This design was run with a modified .lib file in place of the original IHP SG13G2 PDK's. Gate delays, capacitances and power were changed (see the excerpt below), so these are not the results of the original IHP SG13G2. The PDK's .lef, .gds and wire RC files are unchanged.

### config.mk
export PLATFORM = ihp-sg13g2
export DESIGN_NAME = dff_delay_line_param
export DESIGN_NICKNAME = d
export VERILOG_FILES = /design/src/rtl/dff_delay_line_param.sv
export SDC_FILE = /design/constraint.sdc
export NUM_CORES = 1
export LEC_CHECK = 0
export ABC_AREA = 1
export BUFFER_PORTS_ARGS = -buffer_cell sg13g2_buf_4
export CORE_UTILIZATION = 61
export CTS_CLUSTER_SIZE = 7
export DETAILED_ROUTE_END_ITERATION = 10
export LIB_FILES = /design/modified/sg13g2_stdcell_typ_1p20V_25C.lib
export PLACE_DENSITY = 0.82
export SETUP_SLACK_MARGIN = 0.3
export SYNTH_ARGS = -nofsm -noshare
export SYNTH_HDL_FRONTEND = slang
export SYNTH_SLANG_ARGS = --single-unit
### constraint.sdc
create_clock -name CLK -period 1.1 [get_ports CLK]
set_clock_uncertainty 0.15 [all_clocks]
set_input_delay 0.22 -clock CLK [delete_from_list [all_inputs] [get_ports CLK]]
set_output_delay 0.22 -clock CLK [all_outputs]
set_load 0.05 [all_outputs]
### src/rtl/dff_delay_line_param.sv
// Parametrised multi-bit delay line with runtime tap select, stall, sync clear,
// per-stage valid tracking, fill status and out-of-range select flag.
module dff_delay_line_param #(
    parameter int unsigned      WIDTH       = 8,
    parameter int unsigned      MAX_DEPTH   = 16,
    parameter int unsigned      SEL_W       = 4,
    parameter logic [WIDTH-1:0] RESET_VALUE = '0
) (
    input  logic             CLK,
    input  logic             RST,
    input  logic             en,
    input  logic             clr,
    input  logic             in_valid,
    input  logic [WIDTH-1:0] in_data,
    input  logic [SEL_W-1:0] delay_sel,
    output logic [WIDTH-1:0] out_data,
    output logic             out_valid,
    output logic             primed,
    output logic             sel_err
);

    localparam int unsigned      IDX_W    = (MAX_DEPTH > 1) ? $clog2(MAX_DEPTH) : 1;
    localparam int unsigned      CNT_W    = $clog2(MAX_DEPTH + 1);
    localparam logic [SEL_W-1:0] MAX_SEL  = SEL_W'(MAX_DEPTH - 1);
    localparam logic [IDX_W-1:0] MAX_IDX  = IDX_W'(MAX_DEPTH - 1);
    localparam logic [CNT_W-1:0] FULL_CNT = CNT_W'(MAX_DEPTH);

    logic [WIDTH-1:0]     stage_q [MAX_DEPTH];
    logic [WIDTH-1:0]     stage_d [MAX_DEPTH];
    logic [MAX_DEPTH-1:0] vld_q, vld_d;
    logic [CNT_W-1:0]     fill_q, fill_d;
    logic [IDX_W-1:0]     sel_q, sel_d;
    logic                 sel_err_q, sel_err_d;

    always_comb begin
        stage_d = stage_q;
        vld_d   = vld_q;
        fill_d  = fill_q;
        if (clr) begin
            for (int unsigned i = 0; i < MAX_DEPTH; i++) begin
                stage_d[i] = RESET_VALUE;
            end
            vld_d  = '0;
            fill_d = '0;
        end else if (en) begin
            stage_d[0] = in_data;
            for (int unsigned i = 1; i < MAX_DEPTH; i++) begin
                stage_d[i] = stage_q[i-1];
            end
            vld_d = {vld_q[MAX_DEPTH-2:0], in_valid};
            if (fill_q != FULL_CNT) begin
                fill_d = fill_q + CNT_W'(1);
            end
        end
    end

    // Tap select tracks delay_sel every edge, regardless of en/clr; kept in
    // index width since the clamped value always fits.
    always_comb begin
        sel_err_d = (delay_sel > MAX_SEL);
        sel_d     = sel_err_d ? MAX_IDX : delay_sel[IDX_W-1:0];
    end

    always_ff @(posedge CLK or negedge RST) begin
        if (!RST) begin
            for (int unsigned i = 0; i < MAX_DEPTH; i++) begin
                stage_q[i] <= RESET_VALUE;
            end
            vld_q     <= '0;
            fill_q    <= '0;
            sel_q     <= '0;
            sel_err_q <= 1'b0;
        end else begin
            stage_q   <= stage_d;
            vld_q     <= vld_d;
            fill_q    <= fill_d;
            sel_q     <= sel_d;
            sel_err_q <= sel_err_d;
        end
    end

    assign out_data  = stage_q[sel_q];
    assign out_valid = vld_q[sel_q];
    assign primed    = (32'(fill_q) > 32'(sel_q));
    assign sel_err   = sel_err_q;

endmodule

### ihp-sg13g2_excerpts/config.mk
# Excerpt of ihp-sg13g2/config.mk
# A value set with ?= is a default, which the design's own settings replace.
export DONT_USE_CELLS += \
sg13g2_lgcp_1 \
sg13g2_sighold \
sg13g2_slgcp_1 \
sg13g2_dfrbp_2
export CORE_MARGIN ?= 17.5
export PLACE_DENSITY ?= 0.65
export MIN_ROUTING_LAYER    ?= Metal2
export MAX_ROUTING_LAYER    ?= Metal5
### ihp-sg13g2_excerpts/tech.lef
# Excerpt of ihp-sg13g2/lef/sg13g2_tech.lef
LAYER Metal2
  TYPE ROUTING ;
  DIRECTION VERTICAL ;
  PITCH 0.48 ;
  WIDTH 0.20 ;
END Metal2
LAYER Metal3
  TYPE ROUTING ;
  DIRECTION HORIZONTAL ;
  PITCH 0.42 ;
  WIDTH 0.20 ;
END Metal3
LAYER Metal4
  TYPE ROUTING ;
  DIRECTION VERTICAL ;
  PITCH 0.48 ;
  WIDTH 0.20 ;
END Metal4
LAYER Metal5
  TYPE ROUTING ;
  DIRECTION HORIZONTAL ;
  PITCH 0.42 ;
  WIDTH 0.20 ;
END Metal5
# Excerpt of ihp-sg13g2/lef/sg13g2_stdcell.lef
SITE CoreSite
  CLASS CORE ;
  SIZE 0.48 BY 3.78 ;
END CoreSite
### ihp-sg13g2_excerpts/setRC.tcl
# Excerpt of ihp-sg13g2/setRC.tcl
# kohm/um and pF/um, for estimates until the routed wires are extracted.
set_layer_rc -layer Metal2 -resistance 2.53519E-03 -capacitance 1.69121E-04
set_layer_rc -layer Metal3 -resistance 1.54329E-03 -capacitance 1.82832E-04
set_layer_rc -layer Metal4 -resistance 6.31424E-04 -capacitance 1.66454E-04
set_layer_rc -layer Metal5 -resistance 6.84051E-04 -capacitance 8.57431E-05
set_wire_rc -signal -resistance 2.07259E-03 -capacitance 1.73072E-04
set_wire_rc -clock -resistance 2.48603E-03 -capacitance 1.44812E-04
### ihp-sg13g2_excerpts/modified/cells.lib
/* Modified .lib (not the original IHP SG13G2 values) */
/* An excerpt, not the whole library; the values are the modified ones that the flow read. It holds,
   for a selection of cell families, the type with the most total area after synthesis of the first
   run. Some cells of the worst setup path after synthesis of the first run are included. Delay
   tables are given for some arcs of that path, cut to the rows and columns near its slews and
   loads. Further tables are examples, with their first few index points only. Everything else is
   left out. */
/* /design/modified/sg13g2_stdcell_typ_1p20V_25C.lib (modified) */
library (sg13g2_stdcell_typ_1p20V_25C) {
  delay_model : table_lookup;
  capacitive_load_unit (1,pf);
  leakage_power_unit : "1pW";
  time_unit : "1ns";
  voltage_unit : "1V";
  nom_voltage : 1.2;
  power_lut_template (POWER_7x7ds1) {
    variable_1 : input_transition_time;
    variable_2 : total_output_net_capacitance;
  }
  lu_table_template (TIMING_DELAY_7x7ds1) {
    variable_1 : input_net_transition;
    variable_2 : total_output_net_capacitance;
  }
  power_lut_template (passive_POWER_7x1ds1) {
    variable_1 : input_transition_time;
  }
  cell (sg13g2_a21o_1) {
    area : 12.7008;
    cell_leakage_power : 273.852;
    pin (X) {
      direction : "output";
      function : "((A1*A2)+B1)";
      timing () {
        related_pin : "A1";
        timing_sense : positive_unate;
        timing_type : combinational;
        cell_rise (TIMING_DELAY_7x7ds1) {
          index_1 ("0.0186, 0.0966");
          index_2 ("0.001, 0.0234, 0.039");
          values ( \
            "0.0702688, 0.13177, 0.170062", \
            "0.101479, 0.163089, 0.201362" \
          );
        }
      }
    }
    pin (A1) {
      direction : "input";
      capacitance : 0.0033698;
      rise_capacitance : 0.00336038;
      fall_capacitance : 0.00337924;
    }
    pin (A2) {
      direction : "input";
      capacitance : 0.0034811;
      rise_capacitance : 0.00353572;
      fall_capacitance : 0.00342647;
    }
    pin (B1) {
      direction : "input";
      capacitance : 0.00326322;
      rise_capacitance : 0.00334299;
      fall_capacitance : 0.00318346;
    }
  }
  cell (sg13g2_buf_4) {
    area : 14.5152;
    pin (X) {
      direction : "output";
      function : "A";
      timing () {
        related_pin : "A";
        timing_sense : positive_unate;
        timing_type : combinational;
        cell_rise (TIMING_DELAY_7x7ds1) {
          index_1 ("0.0186, 0.0966");
          index_2 ("0.001, 0.0936, 0.156");
          values ( \
            "0.0481866, 0.099601, 0.129536", \
            "0.0765422, 0.128761, 0.15854" \
          );
        }
      }
    }
    pin (A) {
      direction : "input";
      capacitance : 0.00510897;
      rise_capacitance : 0.0053257;
      fall_capacitance : 0.00489225;
    }
  }
  cell (sg13g2_buf_8) {
    area : 23.5872;
    cell_leakage_power : 734.251;
    pin (X) {
      direction : "output";
      function : "A";
    }
    pin (A) {
      direction : "input";
      capacitance : 0.0118208;
      rise_capacitance : 0.0120182;
      fall_capacitance : 0.0116234;
    }
  }
  cell (sg13g2_dfrbpq_1) {
    area : 48.9888;
    cell_leakage_power : 556.462;
    pin (Q) {
      direction : "output";
      function : "IQ";
      timing () {
        related_pin : "CLK";
        timing_sense : non_unate;
        timing_type : rising_edge;
        cell_fall (TIMING_DELAY_7x7ds1) {
          index_1 ("0.0186, 0.0966");
          index_2 ("0.001, 0.0234, 0.039");
          values ( \
            "0.104914, 0.1422, 0.165737", \
            "0.130488, 0.16786, 0.19149" \
          );
        }
      }
    }
    pin (CLK) {
      direction : "input";
      capacitance : 0.00420991;
      rise_capacitance : 0.00451341;
      fall_capacitance : 0.00385583;
      internal_power () {
        rise_power (passive_POWER_7x1ds1) {
          index_1 ("0.0186, 0.0966");
          values ( \
            "0.0180063, 0.0173766" \
          );
        }
      }
    }
    pin (D) {
      direction : "input";
      capacitance : 0.00215782;
      rise_capacitance : 0.00214249;
      fall_capacitance : 0.00217317;
    }
    pin (RESET_B) {
      direction : "input";
      capacitance : 0.00773172;
      rise_capacitance : 0.00774682;
      fall_capacitance : 0.00771914;
    }
    ff (IQ,IQN) {
      clear : "RESET_B'";
      clocked_on : "CLK";
      next_state : "D";
    }
  }
  cell (sg13g2_inv_1) {
    area : 5.4432;
    cell_leakage_power : 57.9629;
    pin (Y) {
      direction : "output";
      function : "!(A)";
    }
    pin (A) {
      direction : "input";
      capacitance : 0.00332624;
      rise_capacitance : 0.00338627;
      fall_capacitance : 0.00326622;
    }
  }
  cell (sg13g2_inv_4) {
    area : 10.8864;
    pin (Y) {
      direction : "output";
      function : "!(A)";
      timing () {
        related_pin : "A";
        timing_sense : negative_unate;
        timing_type : combinational;
        cell_rise (TIMING_DELAY_7x7ds1) {
          index_1 ("0.0186, 0.0966");
          index_2 ("0.001, 0.0936, 0.156");
          values ( \
            "0.0173784, 0.087786, 0.132929", \
            "0.0323086, 0.131897, 0.178786" \
          );
        }
      }
    }
    pin (A) {
      direction : "input";
      capacitance : 0.0130165;
      rise_capacitance : 0.0132499;
      fall_capacitance : 0.012783;
    }
  }
  cell (sg13g2_nand2_1) {
    area : 7.2576;
    cell_leakage_power : 83.683;
    pin (Y) {
      direction : "output";
      function : "!(A*B)";
      timing () {
        related_pin : "A";
        timing_sense : negative_unate;
        timing_type : combinational;
        cell_fall (TIMING_DELAY_7x7ds1) {
          index_1 ("0.0186, 0.0966, 0.174");
          index_2 ("0.039, 0.0648");
          values ( \
            "0.139033, 0.216916", \
            "0.170331, 0.248332", \
            "0.199941, 0.279283" \
          );
        }
      }
      internal_power () {
        related_pin : "B";
        rise_power (POWER_7x7ds1) {
          index_1 ("0.0186, 0.0966, 0.174");
          index_2 ("0.001, 0.0234, 0.039");
          values ( \
            "0.00178388, 0.0019188, 0.00189623", \
            "0.00164437, 0.00179431, 0.00179907", \
            "0.00175076, 0.00173792, 0.00177185" \
          );
        }
      }
    }
    pin (A) {
      direction : "input";
      capacitance : 0.00282821;
      rise_capacitance : 0.00286909;
      fall_capacitance : 0.00278734;
    }
    pin (B) {
      direction : "input";
      capacitance : 0.00291856;
      rise_capacitance : 0.00303411;
      fall_capacitance : 0.002803;
    }
  }
  cell (sg13g2_nand3_1) {
    area : 9.072;
    pin (Y) {
      direction : "output";
      function : "!(A*B*C)";
      timing () {
        related_pin : "A";
        timing_sense : negative_unate;
        timing_type : combinational;
        cell_rise (TIMING_DELAY_7x7ds1) {
          index_1 ("0.0186, 0.0966");
          index_2 ("0.001, 0.0234, 0.039");
          values ( \
            "0.0189578, 0.0661465, 0.0981432", \
            "0.0364777, 0.0979523, 0.130978" \
          );
        }
      }
    }
    pin (A) {
      direction : "input";
      capacitance : 0.00282217;
      rise_capacitance : 0.00285743;
      fall_capacitance : 0.00278692;
    }
    pin (B) {
      direction : "input";
      capacitance : 0.0029493;
      rise_capacitance : 0.00305261;
      fall_capacitance : 0.00284599;
    }
    pin (C) {
      direction : "input";
      capacitance : 0.00291959;
      rise_capacitance : 0.00303825;
      fall_capacitance : 0.00280093;
    }
  }
  cell (sg13g2_nor3_1) {
    area : 9.072;
    cell_leakage_power : 96.0349;
    pin (Y) {
      direction : "output";
      function : "!(A+B+C)";
      timing () {
        related_pin : "A";
        timing_sense : negative_unate;
        timing_type : combinational;
        cell_rise (TIMING_DELAY_7x7ds1) {
          index_1 ("0.0186, 0.0966, 0.174");
          index_2 ("0.001, 0.0234");
          values ( \
            "0.0537366, 0.192921", \
            "0.071638, 0.212089", \
            "0.0825097, 0.227278" \
          );
        }
      }
    }
    pin (A) {
      direction : "input";
      capacitance : 0.0033723;
      rise_capacitance : 0.00332655;
      fall_capacitance : 0.00341804;
    }
    pin (B) {
      direction : "input";
      capacitance : 0.00338493;
      rise_capacitance : 0.00337417;
      fall_capacitance : 0.00339571;
    }
    pin (C) {
      direction : "input";
      capacitance : 0.00324661;
      rise_capacitance : 0.00333332;
      fall_capacitance : 0.0031599;
    }
  }
  cell (sg13g2_o21ai_1) {
    area : 9.072;
    cell_leakage_power : 145.636;
    pin (Y) {
      direction : "output";
      function : "!((A1+A2)*B1)";
      timing () {
        related_pin : "A1";
        timing_sense : negative_unate;
        timing_type : combinational;
        cell_rise (TIMING_DELAY_7x7ds1) {
          index_1 ("0.0186, 0.0966");
          index_2 ("0.001, 0.0234");
          values ( \
            "0.0481259, 0.161011", \
            "0.0686508, 0.184343" \
          );
        }
      }
      internal_power () {
        related_pin : "B1";
        rise_power (POWER_7x7ds1) {
          index_1 ("0.0186, 0.0966, 0.174");
          index_2 ("0.001, 0.0234, 0.039");
          values ( \
            "0.00286539, 0.00373432, 0.00372142", \
            "0.0026059, 0.00333497, 0.00340091", \
            "0.00285678, 0.00309022, 0.00332093" \
          );
        }
      }
    }
    pin (A1) {
      direction : "input";
      capacitance : 0.00488875;
      rise_capacitance : 0.00502306;
      fall_capacitance : 0.00475443;
    }
    pin (A2) {
      direction : "input";
      capacitance : 0.00484387;
      rise_capacitance : 0.00511493;
      fall_capacitance : 0.00457281;
    }
    pin (B1) {
      direction : "input";
      capacitance : 0.00465396;
      rise_capacitance : 0.00478445;
      fall_capacitance : 0.00452348;
    }
  }
  cell (sg13g2_tielo) {
    area : 7.2576;
    cell_leakage_power : 87.929;
    pin (L_LO) {
      direction : "output";
      function : "0";
    }
  }
}
(results with the modified .lib)
# Word level (Yosys, flattened, before mapping)

Cells that the tools add are included.

$add $sub $neg: 1
$lt $le $gt $ge: 3
Equal/unequal tests: 1
Muxes and demuxes: 12
Bitwise gates (word level): 1
Reductions and logical operators: 3

Operators with widths:

| cell                                                       | count |
|---|---|
| two-way mux 128 bit                                        | 2 |
| binary-select mux 8 bit (select 4 bit)                     | 1 |
| two-way mux 16 bit                                         | 2 |
| two-way mux 8 bit                                          | 2 |
| two-way mux 5 bit                                          | 3 |
| adder 5 x 1 -> 5 bit, second input constant                | 1 |
| greater-or-equal comparator 5 bit, second input constant   | 1 |
| > comparator 5 x 4 -> 1 bit                                | 1 |
| less-than comparator 4 x 5 -> 1 bit, second input constant | 1 |
| inequality test 5 bit, second input constant               | 1 |
| NOT 4 -> 5 bit                                             | 1 |
| binary-select mux 1 bit (select 4 bit)                     | 1 |
| nonzero test 2 bit                                         | 2 |
| AND reduction 2 bit                                        | 1 |
| two-way mux 1 bit                                          | 1 |

Bits in registers: 153
Input bits: 17
Output and inout port bits: 11

# Longest topological paths before layout

Gate-level depths: netlist of the first run.

Depth in word-level cells: 4
Gate-level depth with buffers: 9
Depth with buffers taken out: 8

# Worst setup path before layout of the first run

No wires, ideal clock.

Kind: flip-flop to output port
Start: reg sel_q[2]
End: out out_valid
Arrival: 635 ps
Required time: 730 ps
Slack: 95 ps
Cell stages (with the launch flop): 10
Path buffers: 3
Cell sequence: dfrbpq_1 -> buf_8 -> inv_4 -> buf_8 -> buf_4 -> nand2_1 -> nand3_1 -> nand3_1 -> nand3_1 -> nand2_1

Word-level cells in the longest chain between the ends: 2

Ends and longest elaborated chain:

| what                                    | line | source |
|---|---|---|
| from (decl)                             | 32   | `logic [IDX_W-1:0] sel_q, sel_d;` |
| from (signal assigned)                  | 77   | `sel_q <= sel_d;` |
| binary-select mux 1 bit (select 4 bit)  | 83   | `assign out_valid = vld_q[sel_q];` |
| two-way mux 1 bit (implied by the code) | 83   |  |
| to (decl)                               | 17   | `output logic out_valid,` |

Every way passes these cells. The select of a mux whose other input is x is not followed.

# Worst setup path in the final report of the first run

Start: reg sel_q[2]
End: out out_data[3]

Word-level cells in the longest chain between the ends: 4

Ends and longest elaborated chain:

| what                                                  | line | source |
|---|---|---|
| NOT 4 -> 5 bit (implied by the code)                  | 82   | `assign out_data = stage_q[sel_q];` |
| binary-select mux 8 bit (select 4 bit)                | 82   |  |
| two-way mux 8 bit (implied by the code) (2 in series) | 82   |  |
| to (decl)                                             | 16   | `output logic [WIDTH-1:0] out_data,` |

Every way passes these cells. The select of a mux whose other input is x is not followed.

# Cells and area after synthesis of the first run, for the excerpt's cell types

Instances and area:

| cell type                     | count | area of all instances (um^2) |
|---|---|---|
| dfrbpq_1                      | 153   | 7495.3 |
| nand2_1                       | 237   | 1720.1 |
| nand3_1                       | 173   | 1569.5 |
| o21ai_1                       | 131   | 1188.4 |
| inv_1                         | 125   | 680.4 |
| buf_8                         | 11    | 259.5 |
| buf_4                         | 16    | 232.2 |
| a21o_1                        | 16    | 203.2 |
| nor3_1                        | 20    | 181.4 |
| inv_4                         | 3     | 32.7 |
| tielo                         | 1     | 7.3 |
| types not in the excerpt (12) | 85    | 713.0 |
| total                         | 971   | 14282.9 |

# Slew, load and delay along the worst setup path after synthesis of the first run

No wires, ideal clock.

Kind: flip-flop to output port
Clock arrival at the launching flip-flop: 0.0000 ns

Arcs:

| cell type | timing arc | edges        | slew at the input (ns) | fanout | load (pF) | cell delay (ns) | output arrival (ns) |
|---|---|---|---|---|---|---|---|
| dfrbpq_1  | CLK to Q   | rise to fall | 0.0000                 | 1      | 0.0116    | 0.1165          | 0.1165 |
| buf_8     | A to X     | fall to fall | 0.0306                 | 9      | 0.0382    | 0.0557          | 0.1722 |
| inv_4     | A to Y     | fall to rise | 0.0205                 | 2      | 0.0173    | 0.0303          | 0.2024 |
| buf_8     | A to X     | rise to rise | 0.0266                 | 10     | 0.0452    | 0.0524          | 0.2548 |
| buf_4     | A to X     | rise to rise | 0.0245                 | 10     | 0.0310    | 0.0670          | 0.3219 |
| nand2_1   | B to Y     | rise to fall | 0.0325                 | 1      | 0.0028    | 0.0348          | 0.3567 |
| nand3_1   | A to Y     | fall to rise | 0.0244                 | 1      | 0.0030    | 0.0247          | 0.3814 |
| nand3_1   | B to Y     | rise to fall | 0.0265                 | 1      | 0.0028    | 0.0494          | 0.4308 |
| nand3_1   | A to Y     | fall to rise | 0.0370                 | 1      | 0.0029    | 0.0273          | 0.4582 |
| nand2_1   | A to Y     | rise to fall | 0.0301                 | 1      | 0.0500    | 0.1769          | 0.6350 |

Arrival: 0.6350 ns
Required time: 0.7300 ns
Slack: 0.0950 ns

(results with the modified .lib)
==> flow_summary.yaml, run 1 <==
outcome:
  status: "finished with violations"
  failed_checks: "max-fanout violations, negative setup slack"
final_layout:
  final_area_um2: 17500
  drive_gt1_frac: 0.170
  post-route-util: 0.760
  syn_to_final_growth_pct: 22.8
  n_antenna_cell: 0
  instances_no_fill: 1146
  fin_nets: 1157
placement:
  post_dp_cell_area_um2: 15200
  gp_congestion: 0.471
  portBuffers: 26
  dpl.hpwl_um: 20000
  placed_cells: 1068
grt:
  overflow: 0
  grt_pass1_vias: 7000
  grt_max_degree: 17
  grt_pass1_wl_um: 46200
  grt_antenna_before_repair: 0
  gr-usage-all-layers: 0.110
drt:
  drtPass1Iterations: 5
  post_drt_wl_per_cell_um: 25.6
  totalWireLength_um: 29300
  post_drt_via_cell_ratio: 6.36
  drc: 0
  vias: 7284
  first_iter_violations: 579
  antenna_left: 0
timing:
  max_freq_mhz: 764
  layout_setup_ws_ns: -0.209
  worst_pin_slew_ns: 0.225
  fin_crit_ns: 1.31
  drv_fanout: 1
  final-setup-viol-count: 10
  rsz0062_at_grt: "true"
  final-hold-violation-count: 0
  fin_crit_sh: 1.19
  drv_slew: 0
  max-slew-margin-rel: 0.910
cts:
  cts.sinks: 153
  numCtsBuffers: 49
  clk_pin_slew_ns: 0.02
  cts_tree: "built"
  clk_latency_ns: 0.27
  ctsRootBufferMaster: "buf_8"
  clk_path_buf_depth: 3
  htree_levels: 5
synthesis:
  yosysSeqAreaShare: 0.525
  synth_mux_area_frac: 0
  synth_top_area_cell: "dfrbpq_1"
  synthFlopType: "dfrbpq_1"
  synth_comb_area_leader: "simple AND/OR/NAND/NOR gates"
  synth_common_cells: "nand2_1, nand3_1, dfrbpq_1"
  syn_avg_cell_area_um2: 14.7
  synth_top_area_frac: 0.525
  synthDistinctLibCells: 23
  synth-simple-area-share: 0.263
  synth_area_leaders: "dfrbpq_1, nand2_1, nand3_1"
  synth-seq-cells: 153
  synth_compound_area_frac: 0.0996
  synth_nets: 988
  post-synth-top-count-cell: "nand2_1"
  ys_warn_count: 1
  yosys.area_share.xor_xnor: 0
  synth_area_um2: 14300
  synth_cells: 971
worst_setup_path:
  rrSetupSlack_ns: 0.35
  required_ns: 0.73
  start_kind: "flip-flop"
  crit_path_top_delay_cell: "dfrbpq_2"
  path_buf_inv: 3
  reg2reg_depth: 7
  critPathKind: "reg2out"
  cp-end-kind: "primary output"
  cp_cell_sequence: "inv_8, buf_2, nand2_1, nand3_1, nand3_1, nand3_1, nand2_2, buf_8"
  r2r_start: "fill_q[1]$_DFFE_PN0P_"
  cp_slowest_stage_delay_ns: 0.16
  arrival_ns: 0.94
  cp_top_family: "simple AND/OR/NAND/NOR gates"
  cp-startpoint: "sel_q[2]$_DFF_PN0_"
  cp_num_cells: 8
  crit_top_cell: "nand3_1"
  timing.rr.end: "fill_q[3]$_DFFE_PN0P_"
  worstPathMaxFanout: 8
die:
  io_pins: 28
  die_h_um: 188
  start_util: 0.619
  num_tap_cells: 0
  die_area_um2: 35400
  core_um2: 23100
  fp.dieW_um: 188
  rows: 40
pwr:
  power.density_nw_per_um2: 1200
  p_leak_nw: 650
  peakVddDrop_mv: 14.9
  power_mw: 21.0
worst_hold_path:
  min_path_type: "in2reg"
  hp-start: "clr"
  worstHoldEndpoint: "stage_q[58]$_DFFE_PN0P_"
  whs_path_depth: 4
run:
  drv_cap: 0
[what timing repair did]
item	in CTS	in global routing
resized for setup	42	31
pin swaps	20	4
endpoints found under the hold margin	16	0
setup buffers	3	3
setup endpoints to repair	10	15
hold buffers	15	0
[metal layers]
layer | GRT usage | routed length, um | vias up
Metal3 | 0.157 | 11900 | 382
Metal4 | 0.00566 | 2330 | 12
Metal1 | - | - | 3596
Metal2 | 0.294 | 15000 | 3294
Metal5 | 0 | 63 | -
[how the worst max path moves through the flow]
stage / slack (ns) / end
floorplan: 0.18 / out_valid
global placement: 0.06 / out_data[2]
detailed placement: 0.03 / out_data[1]
CTS: -0.22 / out_data[1]
global route: -0.26 / out_data[7]
finish: -0.21 / out_data[3]
[metrics by stage]
step	hold WS (ns)	TNS [ns]	setup WS (ns)
5_1_grt	0.00399	-2.46	-0.264
2_1_floorplan	0.0353	0	0.179
4_1_cts	0.00666	-1.99	-0.217
3_3_place_gp	0.0402	0	0.0561
6_report	0.00876	-1.83	-0.209
3_5_place_dp	0.0442	0	0.0345
[sequential cells by signal (all words and copies together) (netlist names)]
signal	flops
stage_q	128
fill_q	5
sel_q	4
vld_q	16
[cells by family after synthesis]
group	after synthesis
buf+inv	201
flops	153
compound gates	150
other cells	1
simple gates	466
[worst register-to-register path: cells and delay by family (launching register included)]
family,cells,stage delay [ns]
buf+inv,1,0.05
simple gates,6,0.33
flops,1,0.15
[report_power, final]
group / total, mW / internal, mW / switching, mW
registers: 12.4 / 12.4 / 0.0321
clock network: 7.48 / 4.97 / 2.51
logic: 1.11 / 0.455 / 0.654
total: 21.0 / 17.8 / 3.20
[placed cells by master, fill, tap and decap left out]
master,n
a22oi_1,2
a21oi_1,1
nand2b_1,6
nor2b_1,1
inv_4,2
buf_1,72
nor2b_2,1
nand3b_1,1
dlygate4sd3_1,15
buf_2,44
nor3_1,19
buf_16,19
buf_8,64
a21o_1,16
nand2_1,218
o21ai_1,131
dfrbpq_1,150
inv_8,3
nor3_2,1
tielo,1
dfrbpq_2,3
inv_1,122
nor2_2,2
buf_4,31
nand3_1,173
nor2_1,23
inv_2,4
nand2_2,21
[area by class of cell]
type                            count  area, um2
Inverter                          131        769
Fill cell                         911       5540
Multi-Input combinational cell    616       5270
Timing Repair Buffer              188       2380
Clock buffer                       57       1610
Sequential cell                   153       7500
Tie cell                            1       7.26
No activity file was read; power rests on OpenSTA's default activity.
==> run 2: changes to the inputs <==
SETUP_SLACK_MARGIN = 0.02   (was 0.3)
SKIP_CTS_REPAIR_TIMING = 1   (was default)
(results with the modified .lib)
==> run 2 against run 1 <==
Worst setup slack lost 0.013 ns. Combinational power is 5% higher. Maximum frequency down 0.96%. Largest cell class unchanged. Highest routed layer is now Metal4. Critical path depth rose by 1. Utilization grew 1.1 points. Register-to-register slack lost 0.02 ns. The flow still finishes with violations (max-fanout violations, negative setup slack). Largest power group unchanged.
==> flow_summary.yaml, run 2 (same netlist as run 1, synthesis figures left out) <==
drt:
  post_drt_via_cell_ratio: 6.32
  totalWireLength_um: 28900
  antenna_left: 0
  post_drt_wl_per_cell_um: 25.1
  wl_metal4_um: 1800
  dr_wl_metal3_um: 11700
  metal2_length_um: 15400
  drtPass1Iterations: 4
  vias: 7274
  first_iter_violations: 543
  drc: 0
timing:
  rsz0062_at_grt: "true"
  drv_slew: 0
  final-hold-violation-count: 0
  final.setup.tns_ns: -1.92
  max-slew-margin-rel: 0.907
  max_freq_mhz: 757
  fin_crit_sh: 1.20
  holdWs_ns: 0.0174
  layout_setup_ws_ns: -0.221
  fin_crit_ns: 1.32
  worst_pin_slew_ns: 0.233
  final-setup-viol-count: 10
  drv_fanout: 1
final_layout:
  drive_gt1_frac: 0.169
  syn_to_final_growth_pct: 24.5
  layout_commonest_cell: "nand2_1"
  reg_top3: "stage_q: 128 flops, vld_q: 16 flops, fill_q: 5 flops"
  post-route-util: 0.770
  final_area_um2: 17800
  n_antenna_cell: 0
  instances_no_fill: 1151
  top_register: "stage_q"
  fin_nets: 1163
  most-common-layout-cells: "nand2_1, nand3_1, dfrbpq_1"
  largest_register_ff_count: 128
worst_setup_path:
  arrival_ns: 0.95
  crit_path_top_delay_cell: "dfrbpq_2"
  cp-startpoint: "sel_q[0]$_DFF_PN0_"
  cp_top_family: "simple AND/OR/NAND/NOR gates"
  cp_num_cells: 9
  required_ns: 0.73
  endpoint: "out_data[0]"
  cp-end-kind: "primary output"
  critPathKind: "reg2out"
  r2r_start: "fill_q[1]$_DFFE_PN0P_"
  timing.rr.end: "fill_q[2]$_DFFE_PN0P_"
  crit_top_cell: "nand3_1"
  cp_cell_sequence: "buf_8, buf_16, buf_16, nand2_1, nand3_1, nand3_1, nand3_1, nand2_2, buf_8"
  rrSetupSlack_ns: 0.33
  path_buf_inv: 4
  cp_slowest_stage_delay_ns: 0.14
  reg2reg_depth: 6
  worstPathMaxFanout: 8
  start_kind: "flip-flop"
pwr:
  power.density_nw_per_um2: 1180
  p_leak_nw: 633
  power_mw: 21.1
  peakVddDrop_mv: 14.1
cts:
  ctsRootBufferMaster: "buf_8"
  clk_pin_slew_ns: 0.02
  clk_path_buf_depth: 3
  cts_tree: "built"
  htree_levels: 5
  numCtsBuffers: 49
  cts.sinks: 153
  clk_latency_ns: 0.28
die:
  start_util: 0.619
  die_area_um2: 35400
  num_tap_cells: 0
  die_h_um: 188
  rows: 40
  core_um2: 23100
  io_pins: 28
  fp.dieW_um: 188
grt:
  gr-usage-all-layers: 0.105
  grt_antenna_before_repair: 0
  overflow: 0
  grt_pass1_wl_um: 44300
  grt_max_degree: 17
  grt_pass1_vias: 6950
placement:
  dpl.hpwl_um: 19900
  portBuffers: 26
  gp_congestion: 0.461
  placed_cells: 1076
  pre_cts_ws_ns: -0.0329
  post_dp_cell_area_um2: 15400
outcome:
  status: "finished with violations"
  failed_checks: "max-fanout violations, negative setup slack"
run:
  drv_cap: 0
worst_hold_path:
  min_path_type: "in2async"
[run 2: cell types whose count changed in the layout (fill, tap and decap cells not counted), sizes merged]
cell,before,now
buf,230,235
[run 2: metal layers]
metal / track usage / part of all wire / vias to the layer above
Metal1: - / - / 3620
Metal2: 0.283 / 0.53 / 3325
Metal3: 0.151 / 0.41 / 329
Metal4: 0.00163 / 0.062 / 0
Metal5: 0 / 0 / -
[run 2: how the worst min path moves through the flow]
stage / slack, ns / to
after global placement: 0.04 / stage_q[117]$_DFFE_PN0P_
after detailed placement: 0.04 / vld_q[4]$_DFFE_PN0P_
after global routing: 0.008 / stage_q[31]$_DFFE_PN0P_
final: 0.02 / stage_q[31]$_DFFE_PN0P_
after CTS: -0.17 / sel_q[1]$_DFF_PN0_
after floorplan: 0.04 / stage_q[7]$_DFFE_PN0P_
[run 2: power by group]
group	internal [mW]	total [mW]	switching, mW
logic	0.498	1.16	0.666
registers	12.4	12.4	0.0289
clock network	4.95	7.46	2.50
[run 2: final cells by class]
type | count | area [um2]
Clock buffer | 56 | 1610
Sequential cell | 153 | 7500
Fill cell | 891 | 5300
Multi-Input combinational cell | 616 | 5260
Tie cell | 1 | 7.26
Inverter | 131 | 755
Timing Repair Buffer | 194 | 2650
[run 2: worst reg2reg max path, delay by kind of cell (launching register included)]
kind	cells	stage delay, ns
DFF	1	0.14
buffers and inverters	1	0.05
and+or+nand+nor	5	0.34
